--- config.mk ---
export PLATFORM = ihp-sg13g2
export DESIGN_NAME = letc_core_bubble_ctrl_flat
export DESIGN_NICKNAME = d
export VERILOG_FILES = /design/src/rtl/letc_core_pkg.sv /design/src/rtl/letc_core_bubble_ctrl_if.sv /design/src/rtl/letc_core_bubble_perf.sv /design/src/rtl/letc_core_bubble_ctrl.sv /design/src/flat_wrapper.sv
export SDC_FILE = /design/constraint.sdc
export NUM_CORES = 1
export LEC_CHECK = 0
export BUFFER_PORTS_ARGS = -buffer_cell sg13g2_buf_2
export CAP_MARGIN = 20
export CORE_ASPECT_RATIO = 1.5
export CORE_UTILIZATION = 33
export DETAILED_ROUTE_END_ITERATION = 12
export PLACE_DENSITY = 0.95
export SETUP_SLACK_MARGIN = 0.05
export SLEW_MARGIN = 20
export SYNTH_ARGS = -nofsm -noshare
export SYNTH_HDL_FRONTEND = slang
export SYNTH_SLANG_ARGS = --single-unit
--- constraint.sdc ---
create_clock -name clk -period 1.4 [get_ports clk]
set_input_delay 0.14 -clock clk [delete_from_list [all_inputs] [get_ports clk]]
set_output_delay 0.14 -clock clk [all_outputs]
set_load 0.01 [all_outputs]
--- src/rtl/letc_core_pkg.sv ---
// LETC core shared types: stage indices, flush sources, default flush masks.
// Used by the bubble controller and its optional perf counter bank.
package letc_core_pkg;

    localparam int STAGE_F1 = 0;
    localparam int STAGE_F2 = 1;
    localparam int STAGE_D  = 2;
    localparam int STAGE_E1 = 3;
    localparam int STAGE_E2 = 4;
    localparam int STAGE_M  = 5;
    localparam int STAGE_W  = 6;

    localparam int NUM_STAGES_DEF    = STAGE_W + 1;
    localparam int NUM_FLUSH_SRC_DEF = 2;
    localparam int CTR_W_DEF         = 32;

    typedef enum logic [0:0] {
        FLUSH_SRC_EXCEPTION = 1'b0,
        FLUSH_SRC_BRANCH    = 1'b1
    } flush_src_e;

    typedef enum logic {
        PEND_IDLE,
        PEND_DRAIN
    } pend_state_e;

    localparam logic [NUM_STAGES_DEF-1:0] FLUSH_MASK_EXCEPTION = 7'b0111111;
    localparam logic [NUM_STAGES_DEF-1:0] FLUSH_MASK_BRANCH    = 7'b0001111;

    localparam logic [NUM_FLUSH_SRC_DEF-1:0][NUM_STAGES_DEF-1:0] FLUSH_MASK_DEF =
        {FLUSH_MASK_BRANCH, FLUSH_MASK_EXCEPTION};

    function automatic int width_min1(input int n);
        return (n > 1) ? $clog2(n) : 1;
    endfunction

endpackage

--- src/rtl/letc_core_bubble_ctrl_if.sv ---
// Stall/flush control bundle between the pipeline and the bubble controller.
// The controller is the slave; the pipeline side is the master.
interface letc_core_bubble_ctrl_if
    import letc_core_pkg::*;
#(
    parameter int NUM_STAGES    = NUM_STAGES_DEF,
    parameter int NUM_FLUSH_SRC = NUM_FLUSH_SRC_DEF,
    parameter int CTR_W         = CTR_W_DEF
);
    localparam int SRC_W = width_min1(NUM_FLUSH_SRC);

    logic [NUM_STAGES-1:0]    stage_ready;
    logic [NUM_STAGES-1:0]    hazard_stall;
    logic [NUM_FLUSH_SRC-1:0] flush_req;
    logic                     perf_clear;

    logic [NUM_STAGES-1:0]    stage_flush;
    logic [NUM_STAGES-1:0]    stage_stall;
    logic                     flush_valid;
    logic [SRC_W-1:0]         flush_src;
    logic                     flush_pending;

    logic [NUM_STAGES-1:0][CTR_W-1:0]    perf_stall_cycles;
    logic [NUM_FLUSH_SRC-1:0][CTR_W-1:0] perf_flush_events;

    modport master (
        output stage_ready, hazard_stall, flush_req, perf_clear,
        input  stage_flush, stage_stall, flush_valid, flush_src,
        input  flush_pending, perf_stall_cycles, perf_flush_events
    );

    modport slave (
        input  stage_ready, hazard_stall, flush_req, perf_clear,
        output stage_flush, stage_stall, flush_valid, flush_src,
        output flush_pending, perf_stall_cycles, perf_flush_events
    );

endinterface

--- src/rtl/letc_core_bubble_perf.sv ---
// Saturating perf counter bank: per-stage stall cycles, per-source flushes.
// Clear beats increment; counters hold at all-ones instead of wrapping.
module letc_core_bubble_perf #(
    parameter int NUM_STAGES    = 7,
    parameter int NUM_FLUSH_SRC = 2,
    parameter int CTR_W         = 32,
    parameter int SRC_W         = 1
) (
    input  logic                                clk,
    input  logic                                rst_n,
    input  logic                                clear,
    input  logic [NUM_STAGES-1:0]               stall_inc,
    input  logic                                flush_valid,
    input  logic [SRC_W-1:0]                    flush_src,
    output logic [NUM_STAGES-1:0][CTR_W-1:0]    stall_cycles,
    output logic [NUM_FLUSH_SRC-1:0][CTR_W-1:0] flush_events
);

    always_ff @(posedge clk or negedge rst_n) begin
        if (!rst_n) begin
            stall_cycles <= '0;
        end else begin
            for (int s = 0; s < NUM_STAGES; s++) begin
                if (clear) begin
                    stall_cycles[s] <= '0;
                end else if (stall_inc[s] && !(&stall_cycles[s])) begin
                    stall_cycles[s] <= stall_cycles[s] + 1'b1;
                end
            end
        end
    end

    always_ff @(posedge clk or negedge rst_n) begin
        if (!rst_n) begin
            flush_events <= '0;
        end else begin
            for (int f = 0; f < NUM_FLUSH_SRC; f++) begin
                if (clear) begin
                    flush_events[f] <= '0;
                end else if (flush_valid && (flush_src == SRC_W'(f))
                             && !(&flush_events[f])) begin
                    flush_events[f] <= flush_events[f] + 1'b1;
                end
            end
        end
    end

endmodule

--- src/rtl/letc_core_bubble_ctrl.sv ---
// Pipeline stall/flush controller: prioritised flush arbitration, sticky drains,
// flush-over-stall back-pressure. Perf counters built with LETC_CORE_BUBBLE_PERF_EN.
module letc_core_bubble_ctrl
    import letc_core_pkg::*;
#(
    parameter int NUM_STAGES    = NUM_STAGES_DEF,
    parameter int NUM_FLUSH_SRC = NUM_FLUSH_SRC_DEF,
    parameter int CTR_W         = CTR_W_DEF,
    parameter logic [NUM_FLUSH_SRC-1:0][NUM_STAGES-1:0] FLUSH_MASK = FLUSH_MASK_DEF
) (
    input  logic                    clk,
    input  logic                    rst_n,
    letc_core_bubble_ctrl_if.slave  bus
);

    localparam int SRC_W = width_min1(NUM_FLUSH_SRC);

    logic                  flush_valid;
    logic [SRC_W-1:0]      win;
    logic [NUM_STAGES-1:0] direct_flush;
    logic [NUM_STAGES-1:0] pend;
    logic [NUM_STAGES-1:0] busy;
    logic [NUM_STAGES-1:0] bp;
    logic [NUM_STAGES-1:0] flush_c;
    logic [NUM_STAGES-1:0] stall_c;

    pend_state_e st_q [NUM_STAGES];
    pend_state_e st_d [NUM_STAGES];

    // Lowest index wins; losing requests in the same cycle are dropped.
    always_comb begin
        flush_valid = |bus.flush_req;
        win         = '0;
        for (int i = NUM_FLUSH_SRC - 1; i >= 0; i--) begin
            if (bus.flush_req[i]) begin
                win = SRC_W'(i);
            end
        end
        direct_flush = flush_valid ? FLUSH_MASK[win] : '0;
    end

    always_ff @(posedge clk or negedge rst_n) begin
        if (!rst_n) begin
            for (int s = 0; s < NUM_STAGES; s++) begin
                st_q[s] <= PEND_IDLE;
            end
        end else begin
            for (int s = 0; s < NUM_STAGES; s++) begin
                st_q[s] <= st_d[s];
            end
        end
    end

    // A fresh flush on a busy stage outranks that stage draining.
    always_comb begin
        for (int s = 0; s < NUM_STAGES; s++) begin
            st_d[s] = st_q[s];
            unique case (st_q[s])
                PEND_IDLE: begin
                    if (direct_flush[s] && !bus.stage_ready[s]) begin
                        st_d[s] = PEND_DRAIN;
                    end
                end
                PEND_DRAIN: begin
                    if (bus.stage_ready[s] && !direct_flush[s]) begin
                        st_d[s] = PEND_IDLE;
                    end
                end
                default: st_d[s] = PEND_IDLE;
            endcase
        end
    end

    always_comb begin
        for (int s = 0; s < NUM_STAGES; s++) begin
            pend[s] = (st_q[s] == PEND_DRAIN);
        end
        flush_c = direct_flush | pend;
        busy    = bus.hazard_stall | ~bus.stage_ready;
        for (int i = 0; i < NUM_STAGES; i++) begin
            bp[i] = |(busy >> i);
        end
        stall_c = bp & ~flush_c;
    end

    assign bus.stage_flush   = flush_c;
    assign bus.stage_stall   = stall_c;
    assign bus.flush_valid   = flush_valid;
    assign bus.flush_src     = win;
    assign bus.flush_pending = |pend;

`ifdef LETC_CORE_BUBBLE_PERF_EN
    letc_core_bubble_perf #(
        .NUM_STAGES    (NUM_STAGES),
        .NUM_FLUSH_SRC (NUM_FLUSH_SRC),
        .CTR_W         (CTR_W),
        .SRC_W         (SRC_W)
    ) u_perf (
        .clk          (clk),
        .rst_n        (rst_n),
        .clear        (bus.perf_clear),
        .stall_inc    (stall_c),
        .flush_valid  (flush_valid),
        .flush_src    (win),
        .stall_cycles (bus.perf_stall_cycles),
        .flush_events (bus.perf_flush_events)
    );
`else
    logic perf_unused;
    assign perf_unused           = bus.perf_clear;
    assign bus.perf_stall_cycles = '0;
    assign bus.perf_flush_events = '0;
`endif

`ifndef SYNTHESIS
    a_no_flush_and_stall: assert property (@(posedge clk) disable iff (!rst_n)
        (flush_c & stall_c) == '0);

    a_stall_chain: assert property (@(posedge clk) disable iff (!rst_n)
        (stall_c[NUM_STAGES-1:1] & ~stall_c[NUM_STAGES-2:0]
         & ~flush_c[NUM_STAGES-2:0]) == '0);

    a_no_x: assert property (@(posedge clk) disable iff (!rst_n)
        !$isunknown({flush_c, stall_c, flush_valid, win, pend}));
`endif

endmodule
--- src/flat_wrapper.sv ---
// flat-port wrapper written by rule: the top's interface ports become plain ports
module letc_core_bubble_ctrl_flat import letc_core_pkg::*;
#(
    parameter int NUM_STAGES    = NUM_STAGES_DEF,
    parameter int NUM_FLUSH_SRC = NUM_FLUSH_SRC_DEF,
    parameter int CTR_W         = CTR_W_DEF,
    parameter logic [NUM_FLUSH_SRC-1:0][NUM_STAGES-1:0] FLUSH_MASK = FLUSH_MASK_DEF
)
  (clk, rst_n, bus_stage_ready, bus_hazard_stall, bus_flush_req, bus_perf_clear, bus_stage_flush, bus_stage_stall, bus_flush_valid, bus_flush_src, bus_flush_pending, bus_perf_stall_cycles, bus_perf_flush_events);
  letc_core_bubble_ctrl_if #(.NUM_STAGES(NUM_STAGES), .NUM_FLUSH_SRC(NUM_FLUSH_SRC), .CTR_W(CTR_W)) bus_i ();
  input  logic clk;
  input  logic rst_n;
  input wire logic [$bits(bus_i.stage_ready)-1:0] bus_stage_ready;
  input wire logic [$bits(bus_i.hazard_stall)-1:0] bus_hazard_stall;
  input wire logic [$bits(bus_i.flush_req)-1:0] bus_flush_req;
  input wire logic [$bits(bus_i.perf_clear)-1:0] bus_perf_clear;
  output wire logic [$bits(bus_i.stage_flush)-1:0] bus_stage_flush;
  output wire logic [$bits(bus_i.stage_stall)-1:0] bus_stage_stall;
  output wire logic [$bits(bus_i.flush_valid)-1:0] bus_flush_valid;
  output wire logic [$bits(bus_i.flush_src)-1:0] bus_flush_src;
  output wire logic [$bits(bus_i.flush_pending)-1:0] bus_flush_pending;
  output wire logic [$bits(bus_i.perf_stall_cycles)-1:0] bus_perf_stall_cycles;
  output wire logic [$bits(bus_i.perf_flush_events)-1:0] bus_perf_flush_events;
  assign bus_i.stage_ready = bus_stage_ready;
  assign bus_i.hazard_stall = bus_hazard_stall;
  assign bus_i.flush_req = bus_flush_req;
  assign bus_i.perf_clear = bus_perf_clear;
  assign bus_stage_flush = bus_i.stage_flush;
  assign bus_stage_stall = bus_i.stage_stall;
  assign bus_flush_valid = bus_i.flush_valid;
  assign bus_flush_src = bus_i.flush_src;
  assign bus_flush_pending = bus_i.flush_pending;
  assign bus_perf_stall_cycles = bus_i.perf_stall_cycles;
  assign bus_perf_flush_events = bus_i.perf_flush_events;
  letc_core_bubble_ctrl #(.NUM_STAGES(NUM_STAGES), .NUM_FLUSH_SRC(NUM_FLUSH_SRC), .CTR_W(CTR_W), .FLUSH_MASK(FLUSH_MASK)) u_core (.clk(clk), .rst_n(rst_n), .bus(bus_i));
endmodule
# ---- Word-level counts from Yosys, hierarchy flattened
# Cells that the tools add are included.
dict set report totals {
  reg_bits 7
  elab_cells 82
}
dict set report op_classes {
  bitwise_logic 12
  mux 26
  reduce_logical 36
  n_lt_le_gt_ge 1
}
# cell n
set op_table {}
lappend op_table {{1-bit 2-to-1 mux} 16}
lappend op_table {{1-bit logical AND} 14}
lappend op_table {{1-bit logical NOT} 14}
lappend op_table {{7-bit 2-to-1 mux} 2}
lappend op_table {{7-bit NOT} 2}
lappend op_table {{7-bit bitwise OR} 2}
lappend op_table {{1-bit one-hot mux with 2 select lines} 7}
lappend op_table {{7-bit OR reduction} 2}
lappend op_table {{7-bit bitwise AND} 1}
lappend op_table {{1-bit NOT} 7}
lappend op_table {{6-bit 2-to-1 mux} 1}
lappend op_table {{6-bit OR reduction} 1}
lappend op_table {{5-bit OR reduction} 1}
lappend op_table {{2-bit OR reduction} 2}
lappend op_table {{4-bit OR reduction} 1}
lappend op_table {{3-bit OR reduction} 1}
lappend op_table {{1-bit by 2-bit less-than comparator with 1-bit output (second input constant)} 1}

# ---- Longest topological paths before layout
# Gate-level depths: netlist of run 1.
dict set report depth {
  word_depth 9
  mapped_depth 4
}

# ---- Worst setup path after synthesis of run 1
# Ideal clock, no wire load.
dict set report synth_path {
  path_kind {input to output}
  start {input bus_hazard_stall[6]}
  end {output bus_stage_stall[0]}
  path_slack_ns 0.691
  path_buffers 0
  t_arrival_ns 0.569
  t_required_ns 1.260
  cell_stages 3
  cell_sequence {nand2b_2 -> nor4_2 -> a21oi_1}
}
dict set report synth_via {
  elab_chain_len 3
}
# element line_no
set synth_rtl {}
lappend synth_rtl {{start, declared} flat_wrapper.sv:14} ;# input wire logic [$bits(bus_i.hazard_stall)-1:0] bus_hazard_stall;
lappend synth_rtl {{7-bit bitwise OR} letc_core_bubble_ctrl.sv:79} ;# busy = bus.hazard_stall | ~bus.stage_ready;
lappend synth_rtl {{7-bit OR reduction} letc_core_bubble_ctrl.sv:81} ;# bp[i] = |(busy >> i);
lappend synth_rtl {{7-bit bitwise AND} letc_core_bubble_ctrl.sv:83} ;# stall_c = bp & ~flush_c;
lappend synth_rtl {{end, declared} flat_wrapper.sv:18} ;# output wire logic [$bits(bus_i.stage_stall)-1:0] bus_stage_stall;
# No other way between the ends.

# ---- Worst setup path in the final report of run 1
# Same ends and word-level chain as after synthesis.

==> results of run 1 <==
worst max-delay path, cell delays in order:
cell and delay (ns):
buf_2 0.06, nand2b_2 0.12, nor4_2 0.24, a21oi_1 0.12, buf_2 0.11
layout make-up:
type                            count  area (µm²)
Clock buffer                        3        43.5
Clock inverter                      1        5.44
Fill cell                         525        5070
Inverter                            7        39.9
Multi-Input combinational cell     43         401
Sequential cell                     7         343
Tie cell                          288        2090
Timing Repair Buffer               35         316
through the flow:
step	setup slack (ns)	utilization	cell area, µm²	cells
CTS	0.471	0.390	3240	384
floorplan	0.691	-	4970	634
detailed placement	0.472	0.384	3190	380
finish	0.474	0.390	3240	384
global placement	0.482	0.384	3190	380
global route	0.401	0.390	3240	384
how the worst max path moves through the flow:
stage | start | endpoint | slack, ns | cells past startpoint
floorplan | bus_hazard_stall[6] | bus_stage_stall[0] | 0.69 | 3
global placement | bus_hazard_stall[6] | bus_stage_stall[0] | 0.48 | 5
detailed placement | bus_hazard_stall[6] | bus_stage_stall[0] | 0.47 | 5
CTS | bus_hazard_stall[6] | bus_stage_stall[0] | 0.47 | 5
global route | bus_hazard_stall[6] | bus_stage_stall[0] | 0.40 | 5
finish | bus_hazard_stall[6] | bus_stage_stall[0] | 0.47 | 5
per-layer routing:
layer,vias up,part of all wire,global-route usage
Metal2,406,0.49,0.155
Metal1,560,-,-
Metal5,-,0,0
Metal3,12,0.50,0.115
Metal4,0,0.0064,0
cell families (layout without fill, tap and decap cells):
| family | after synthesis | count (layout) | synth area share |
|---|---|---|---|
| other | 1 | 288 | 0.00251 |
| AO/OA/AOI/OAI | 13 | 13 | 0.0408 |
| buffers and inverters | 296 | 46 | 0.740 |
| AND/OR/NAND/NOR | 30 | 30 | 0.0980 |
| flip-flops | 7 | 7 | 0.119 |
power by group through the flow:
stage                     Combinational (mW)  Clock (mW)  Sequential [mW]
after detailed placement               0.226           0            0.286
after global routing                   0.311       0.138            0.285
after global placement                 0.223           0            0.285
after floorplan                        0.338           0            0.284
final                                  0.278       0.124            0.284
after CTS                              0.226       0.128            0.284
cell usage in the layout, fill, tap and decap left out:
cell      instances
nor2b_1           3
inv_2             1
tielo           288
buf_4             3
buf_1             1
nor4_2            1
dfrbpq_1          7
nor2_1            7
nand2b_2          2
nand2b_1          8
a21oi_1           3
nor2_2            1
nor3_1            3
o21ai_1          10
nor4_1            2
nand2_1           3
buf_2            34
inv_1             7
==> run_results.csv, run 1 <==
group,metric,value,unit
drt,postRouteAntennaNets,0,
global_route,track_usage,0.0663,
worst_hold_path,min_delay_path_depth,2,
clock_network,numCtsBuffers,3,
global_route,grt_start_max_net_pins,9,
logic_synthesis,synth_top_area_cell,"buf_1",
setup_path,reg2reg_depth,2,
timing,setup_viol,0,
clock_network,clk_latency,0.16,ns
timing,report.final.slew_viol_count,0,
timing,rsz0062_at_grt,"no",
timing,fin_crit_sh,0.662,
timing,finalClockSkew,0,ns
status,outcome,"completed",
timing,finalHoldViolCount,0,
layout,layout.nets,404,
timing,drv_fanout,0,
global_route,grt_antenna_before_repair,0,
floorplanning,die-area,0.0167,mm²
power,pwr-share-clk,0.181,
timing,whs,0.103,ns
drt,viasPerCell,2.55,
setup_path,r2r_end,"u_core.pend[5]",
worst_hold_path,hold_end,"u_core.pend[6]",
power,vdd_drop_max,0.662,mV
power,p_sw,291,µW
drt,wl_metal2,4540,µm
timing,slew_headroom,0.913,
drt,drt_iter0_markers,51,
logic_synthesis,synth.most_common_cell,"buf_1",
floorplanning,core_area,0.00831,mm²
setup_path,worstPathRequired,1.26,ns
logic_synthesis,netlist_top_cells_area,"buf_1 73%, dfrbpq_1 12%, o21ai_1 3.1%",
clock_network,cts.repair.resized,0,
floorplanning,die_w,111,µm
global_route,grt_overflow_total,0,
clock_network,cts_root_buf,"buf_4",
timing,max_freq,1.08,GHz
logic_synthesis,ys_warn_count,1,
drt,via_count,978,
logic_synthesis,yosysSeqAreaShare,0.119,
global_route,grt_pass1_vias,1106,
worst_hold_path,worstHoldStart,"bus_stage_ready[6]",
floorplanning,rows,29,
job,max-cap-violations,0,
drt,dr.pass1.iters,4,
timing,period_needed,0.926,ns
logic_synthesis,syn_area,0.00289,mm²
clock_network,cts_tree,"done",
power,seqPwrFrac,0.413,
setup_path,reg2reg_from,"u_core.pend[5]",
power,intPower,395,µW
setup_path,path_class,"in -> out",
logic_synthesis,synth_top_area_frac,0.726,
floorplanning,die_h,150,µm
logic_synthesis,ys_top_cells_by_count,"289 x buf_1, 10 x o21ai_1, 8 x nand2b_1, 7 x dfrbpq_1, 7 x nor2_1",
drt,wl_metal3,4680,µm
layout,diodes,0,
clock_network,clk_pin_slew,0.03,ns
clock_network,post-cts-setup-buffer-count,0,
timing,fin_tns_setup,0,ns
timing,worst_pin_slew,0.217,ns
layout,largest_reg_flops,7,
logic_synthesis,syn_area_per_cell,8.32,µm²
clock_network,htree_levels,1,
drt,wl_metal4,59,µm
setup_path,endpoint_kind,"primary output",
power,powerDensity,212,mW/mm²
setup_path,crit_fanout,4,
clock_network,cts_hold_buf,0,
floorplanning,n_tap_cell,0,
clock_network,cts_buffer_depth,2,
floorplanning,start_util,0.347,
logic_synthesis,ys_types,16,
layout,drive_above_1_share,0.109,
drt,wl_per_cell,24.2,µm
layout,area_growth,12.1,%
clock_network,clkSinkCount,7,
drt,routed_wl,9290,µm
setup_path,arrival,0.79,ns
setup_path,start_kind,"input pin",
logic_synthesis,ys.flop_type,"dfrbpq_1",
worst_hold_path,hp-class,"in -> reg",
logic_synthesis,syn_inst,347,
setup_path,rrSetupSlack,0.91,ns
drt,drc_errors,0,
logic_synthesis,synth_seq_cells,7,
place,gp_congestion,0.603,
floorplanning,num_io_pins,324,
power,p_total,686,µW
place,dp_hpwl,8970,µm
power,power_frac_comb,0.405,
power,p_leak,323,nW
power,netSwitchingFraction,0.424,
global_route,grt_pass1_wl,11400,µm
place,io_buffers,34,
No activity file was read; power rests on OpenSTA's default activity.
==> run 2: changes to the inputs <==
CORE_UTILIZATION = 30   (was 33)
PLACE_DENSITY = 0.92   (was 0.95)
clock period = 0.9 ns   (was 1.4 ns; I/O delays follow)
==> run 2 against run 1 <==
Effect of this change: register-to-register slack got worse by 0.51 ns; sequential power is 56% higher; sequential share of layout area down 0.15 points; clock-buffer cell count unchanged; via count rose by 5.5%; routed wire length up 1.5%; global-route usage shrank 0.63 points; cell count rose by 0.26%.
==> run_results.csv, run 2 (synthesis results as in run 1) <==
group,metric,value,unit
floorplanning,n_tap_cell,0,
layout,area_growth,13.8,%
global_route,grt_overflow_total,0,
timing,worst_pin_slew,0.223,ns
drt,wl_per_cell,24.5,µm
status,outcome,"completed",
timing,max_freq,1.23,GHz
clock_network,cts_tree,"done",
place,dp_cells,380,
worst_hold_path,hp-class,"in -> reg",
place,io_buffers,34,
clock_network,cts_hold_buf,0,
global_route,grt_antenna_before_repair,0,
setup_path,worstPathRequired,0.81,ns
global_route,grt_start_max_net_pins,8,
floorplanning,core_area,0.00934,mm²
floorplanning,num_io_pins,324,
clock_network,cts_buffer_depth,2,
setup_path,arrival,0.72,ns
timing,setup_viol,0,
timing,drv_fanout,0,
timing,layout_setup_ws,0.0858,ns
layout,diodes,0,
power,vdd_drop_max,1.87,mV
drt,routed_wl,9420,µm
layout,final_cell_count_no_fill,385,
global_route,track_usage,0.0601,
drt,drc_errors,0,
timing,rsz0062_at_grt,"yes",
timing,fin_crit_sh,0.905,
place,post-place-ws,0.0885,ns
clock_network,clk_pin_slew,0.03,ns
setup_path,endpoint_kind,"primary output",
layout,fill_cells,628,
power,powerDensity,330,mW/mm²
clock_network,cts_root_buf,"buf_4",
floorplanning,die-area,0.0179,mm²
floorplanning,die_w,115,µm
place,gp_congestion,0.603,
timing,slew_headroom,0.911,
global_route,grt_pass1_vias,1116,
floorplanning,die_h,155,µm
setup_path,start_kind,"input pin",
job,max-cap-violations,0,
floorplanning,start_util,0.309,
setup_path,path_class,"in -> out",
global_route,grt_pass1_wl,11400,µm
timing,finalHoldViolCount,0,
layout,mostFrequentLayoutCells,"288 x tielo, 33 x buf_2, 10 x o21ai_1",
layout,largest_reg_flops,7,
power,p_leak,380,nW
setup_path,cp_cell_sequence,"buf_16 -> nand2b_2 -> nor4_2 -> a21oi_1 -> buf_2",
drt,drt_iter0_markers,54,
setup_path,crit_fanout,4,
clock_network,clkSinkCount,7,
clock_network,numCtsBuffers,3,
layout,layout.nets,405,
place,dp_hpwl,8980,µm
setup_path,slowest_delay,0.24,ns
layout,drive_above_1_share,0.112,
drt,via_count,1032,
clock_network,htree_levels,1,
timing,fin_tns_setup,0,ns
timing,report.final.slew_viol_count,0,
clock_network,clk_latency,0.16,ns
floorplanning,rows,31,
drt,viasPerCell,2.68,
timing,finalClockSkew,0,ns
layout,layout_commonest_cell,"tielo",
drt,postRouteAntennaNets,0,
setup_path,slowest_stage,"nor4_2",
timing,period_needed,0.814,ns
drt,dr.pass1.iters,4,
==> run 2: cell count changes in the layout (fill, tap and decap cells not counted), sizes merged <==
cell	delta
buf	+1
==> run 2: area by class of cell <==
cell class / instances / area, µm² / share of cell area
inverter: 7 / 39.9 / 0.0121
clock inverter: 1 / 5.44 / 0.00166
timing repair buffer: 36 / 359 / 0.109
multi-input combinational: 43 / 405 / 0.123
sequential: 7 / 343 / 0.104
tie: 288 / 2090 / 0.636
clock buffer: 3 / 43.5 / 0.0133
==> run 2: metal layers <==
metal,part of all wire,vias up,wire [µm],global-route usage
Metal4,0.016,2,155,0
Metal1,-,562,-,-
Metal2,0.46,445,4340,0.142
Metal3,0.52,23,4890,0.102
Metal5,0.0036,-,34,0
==> run 2: timing repair <==
item	in CTS	in global routing
setup buffers	0	1
endpoints found under the setup margin	0	4
gates resized for setup	0	3
==> run 2: per-stage QoR <==
stage / cell area (µm²) / total power [mW] / util / hold WS, ns
6_report: 3290 / 1.08 / 0.352 / 0.0630
5_1_grt: 3290 / 1.16 / 0.352 / 0.0551
4_1_cts: 3240 / 0.997 / 0.347 / 0.0583
3_5_place_dp: 3190 / 0.798 / 0.342 / 0.229
3_3_place_gp: 3190 / 0.792 / 0.342 / 0.225
2_1_floorplan: 4970 / 0.967 / - / 0.143
==> run 2: worst paths after layout <==
kind,cells past startpoint,endpoint,startpoint,slack (ns)
worst min-delay path,2,u_core.pend[6],bus_stage_ready[6],0.06
max in group asynchronous,1,u_core.pend[6],rst_n,0.72
min in group asynchronous,1,u_core.pend[3],rst_n,0.16
worst min register to register,1,u_core.pend[6],u_core.pend[6],0.31
worst max-delay path,5,bus_stage_stall[2],bus_hazard_stall[6],0.09
worst max register to register,2,u_core.pend[5],u_core.pend[5],0.40
==> run 2: power breakdown <==
part           total [mW]  switching [mW]  internal, mW
combinational       0.443           0.376        0.0674
sequential          0.442          0.0117         0.430
clock               0.199          0.0735         0.125
total                1.08           0.461         0.622
==> run 2: worst max-delay path: cells and delay by family <==
family,cells,cell delay (ns)
AOI/OAI and AO/OA,1,0.11
buffers and inverters,2,0.17
and+or+nand+nor,2,0.36
==> run 3: changes to the inputs <==
RECOVER_POWER = 50   (was not set)
==> run 3 against run 2 <==
Effect of this change: clock power about the same; worst hold slack got worse by 0.0030 ns; via count increased by 0.97%; highest routed layer unchanged.
==> run_results.csv, run 3 (synthesis results as in run 1) <==
group,metric,value,unit
setup_path,path_class,"in -> out",
timing,worst_pin_slew,0.225,ns
global_route,grtUsagemetal2,0.142,
setup_path,slowest_delay,0.24,ns
power,netSwitchingFraction,0.426,
drt,drt_iter0_markers,58,
power,vdd_drop_max,1.89,mV
floorplanning,n_tap_cell,0,
timing,drv_fanout,0,
layout,largest_reg_flops,7,
timing,layout_setup_ws,0.0841,ns
drt,routed_wl,9400,µm
clock_network,clk_latency,0.16,ns
layout,layout_commonest_cell,"tielo",
setup_path,r2r_end,"u_core.pend[5]",
timing,finalHoldViolCount,0,
layout,layout.nets,405,
clock_network,cts_buffer_depth,2,
floorplanning,core_area,0.00934,mm²
timing,fin_crit_sh,0.907,
clock_network,cts_root_buf,"buf_4",
place,gp_congestion,0.603,
global_route,grt_overflow_total,0,
power,seqPwrFrac,0.408,
power,power_frac_comb,0.408,
power,intPower,620,µW
global_route,grt_antenna_before_repair,0,
layout,fill_cells,630,
global_route,metal3_usage,0.102,
setup_path,cp_top_family,"simple AND/OR/NAND/NOR gates",
power,p_leak,380,nW
timing,fin_tns_setup,0,ns
clock_network,cts_hold_buf,0,
global_route,grt_pass1_vias,1116,
layout,diodes,0,
floorplanning,rows,31,
layout,area_growth,13.3,%
drt,wl_per_cell,24.4,µm
floorplanning,num_io_pins,324,
power,p_sw,460,µW
floorplanning,start_util,0.309,
drt,viasPerCell,2.71,
setup_path,rrSetupSlack,0.41,ns
drt,via_count,1042,
drt,postRouteAntennaNets,0,
timing,setup_viol,0,
clock_network,clk_pin_slew,0.03,ns
clock_network,numCtsBuffers,3,
setup_path,path_buf_inv,2,
setup_path,reg2reg_depth,2,
setup_path,reg2reg_from,"u_core.pend[5]",
worst_hold_path,worstHoldStart,"bus_stage_ready[6]",
worst_hold_path,hold_end,"u_core.pend[6]",
place,dp_hpwl,8980,µm
worst_hold_path,hp-class,"in -> reg",
timing,period_needed,0.816,ns
floorplanning,die-area,0.0179,mm²
global_route,grt_start_max_net_pins,8,
setup_path,slowest_stage,"nor4_2",
layout,fin_util,0.351,
setup_path,endpoint_kind,"primary output",
layout,drive_above_1_share,0.0961,
timing,rsz0062_at_grt,"yes",
drt,dr.pass1.iters,4,
timing,report.final.slew_viol_count,0,
clock_network,htree_levels,1,
floorplanning,die_w,115,µm
worst_hold_path,min_delay_path_depth,2,
timing,whs,0.0601,ns
drt,drc_errors,0,
layout,mostFrequentLayoutCells,"288 x tielo, 29 x buf_2, 10 x o21ai_1",
setup_path,start_kind,"input pin",
global_route,grt_pass1_wl,11400,µm
setup_path,arrival,0.73,ns
place,dpl_cell_area,0.00319,mm²
floorplanning,die_h,155,µm
status,outcome,"completed",
setup_path,worstPathRequired,0.81,ns
job,max-cap-violations,0,
power,powerDensity,330,mW/mm²
power,pwr-share-clk,0.185,
setup_path,cp_cell_sequence,"buf_16 -> nand2b_2 -> nor4_2 -> a21oi_1 -> buf_2",
layout,final_area,0.00327,mm²
setup_path,crit_fanout,4,
clock_network,clkSinkCount,7,
timing,max_freq,1.23,GHz
global_route,gr-max-usage-layer,"Metal2",
clock_network,cts_tree,"done",
global_route,track_usage,0.0601,
place,io_buffers,34,
timing,finalClockSkew,0,ns
place,post-place-ws,0.0885,ns
global_route,use_metal4,0,
timing,slew_headroom,0.910,
-- run 3: cell types whose count changed in the layout (fill, tap and decap cells not counted) --
cell,delta
buf_1,+4
inv_1,+1
buf_2,-4
nor2_2,-1
nor2_1,+1
inv_2,-1
-- run 3: power by group through the flow --
stage          Clock, mW  Sequential (mW)  Combinational, mW
3_5_place_dp           0            0.444              0.354
2_1_floorplan          0            0.441              0.526
4_1_cts            0.202            0.441              0.354
6_report           0.199            0.441              0.440
5_1_grt            0.221            0.443              0.493
3_3_place_gp           0            0.443              0.349
-- run 3: cell type report --
| type | count | area [µm²] | share of cell area |
|---|---|---|---|
| Clock inverter | 1 | 5.44 | 0.00166 |
| Tie cell | 288 | 2090 | 0.639 |
| Multi-Input combinational cell | 43 | 401 | 0.123 |
| Sequential cell | 7 | 343 | 0.105 |
| Clock buffer | 3 | 43.5 | 0.0133 |
| Inverter | 7 | 38.1 | 0.0116 |
| Timing Repair Buffer | 36 | 352 | 0.108 |
-- run 3: repair_timing --
action,in CTS,in global routing
setup endpoints to repair,0,4
resized for setup,0,3
setup buffers,0,1
-- run 3: worst max path at each step --
stage | cells past startpoint | slack, ns | end | start
CTS | 5 | 0.08 | bus_stage_stall[2] | bus_hazard_stall[6]
finish | 5 | 0.08 | bus_stage_stall[2] | bus_hazard_stall[6]
global route | 4 | 0.02 | bus_stage_stall[4] | u_core.pend[4]
detailed placement | 5 | 0.09 | bus_stage_stall[2] | bus_hazard_stall[6]
global placement | 5 | 0.1 | bus_stage_stall[2] | bus_hazard_stall[6]
floorplan | 3 | 0.29 | bus_stage_stall[0] | bus_hazard_stall[6]
-- run 3: worst register-to-register path: stages (launching register included) --
cell	delay, ns
dfrbpq_1	0.19
nor2_1	0.06
o21ai_1	0.11
-- run 3: per-stage QoR --
stage,power [mW],cells
after floorplan,0.967,634
after global placement,0.792,380
after detailed placement,0.798,380
after CTS,0.997,384
after global routing,1.16,385
final,1.08,385
-- run 3: layer usage --
layer,share of wire,up-vias,routed length (µm)
Metal1,-,562,-
Metal2,0.46,453,4340
Metal3,0.52,25,4890
Metal4,0.014,2,134
Metal5,0.0036,-,34
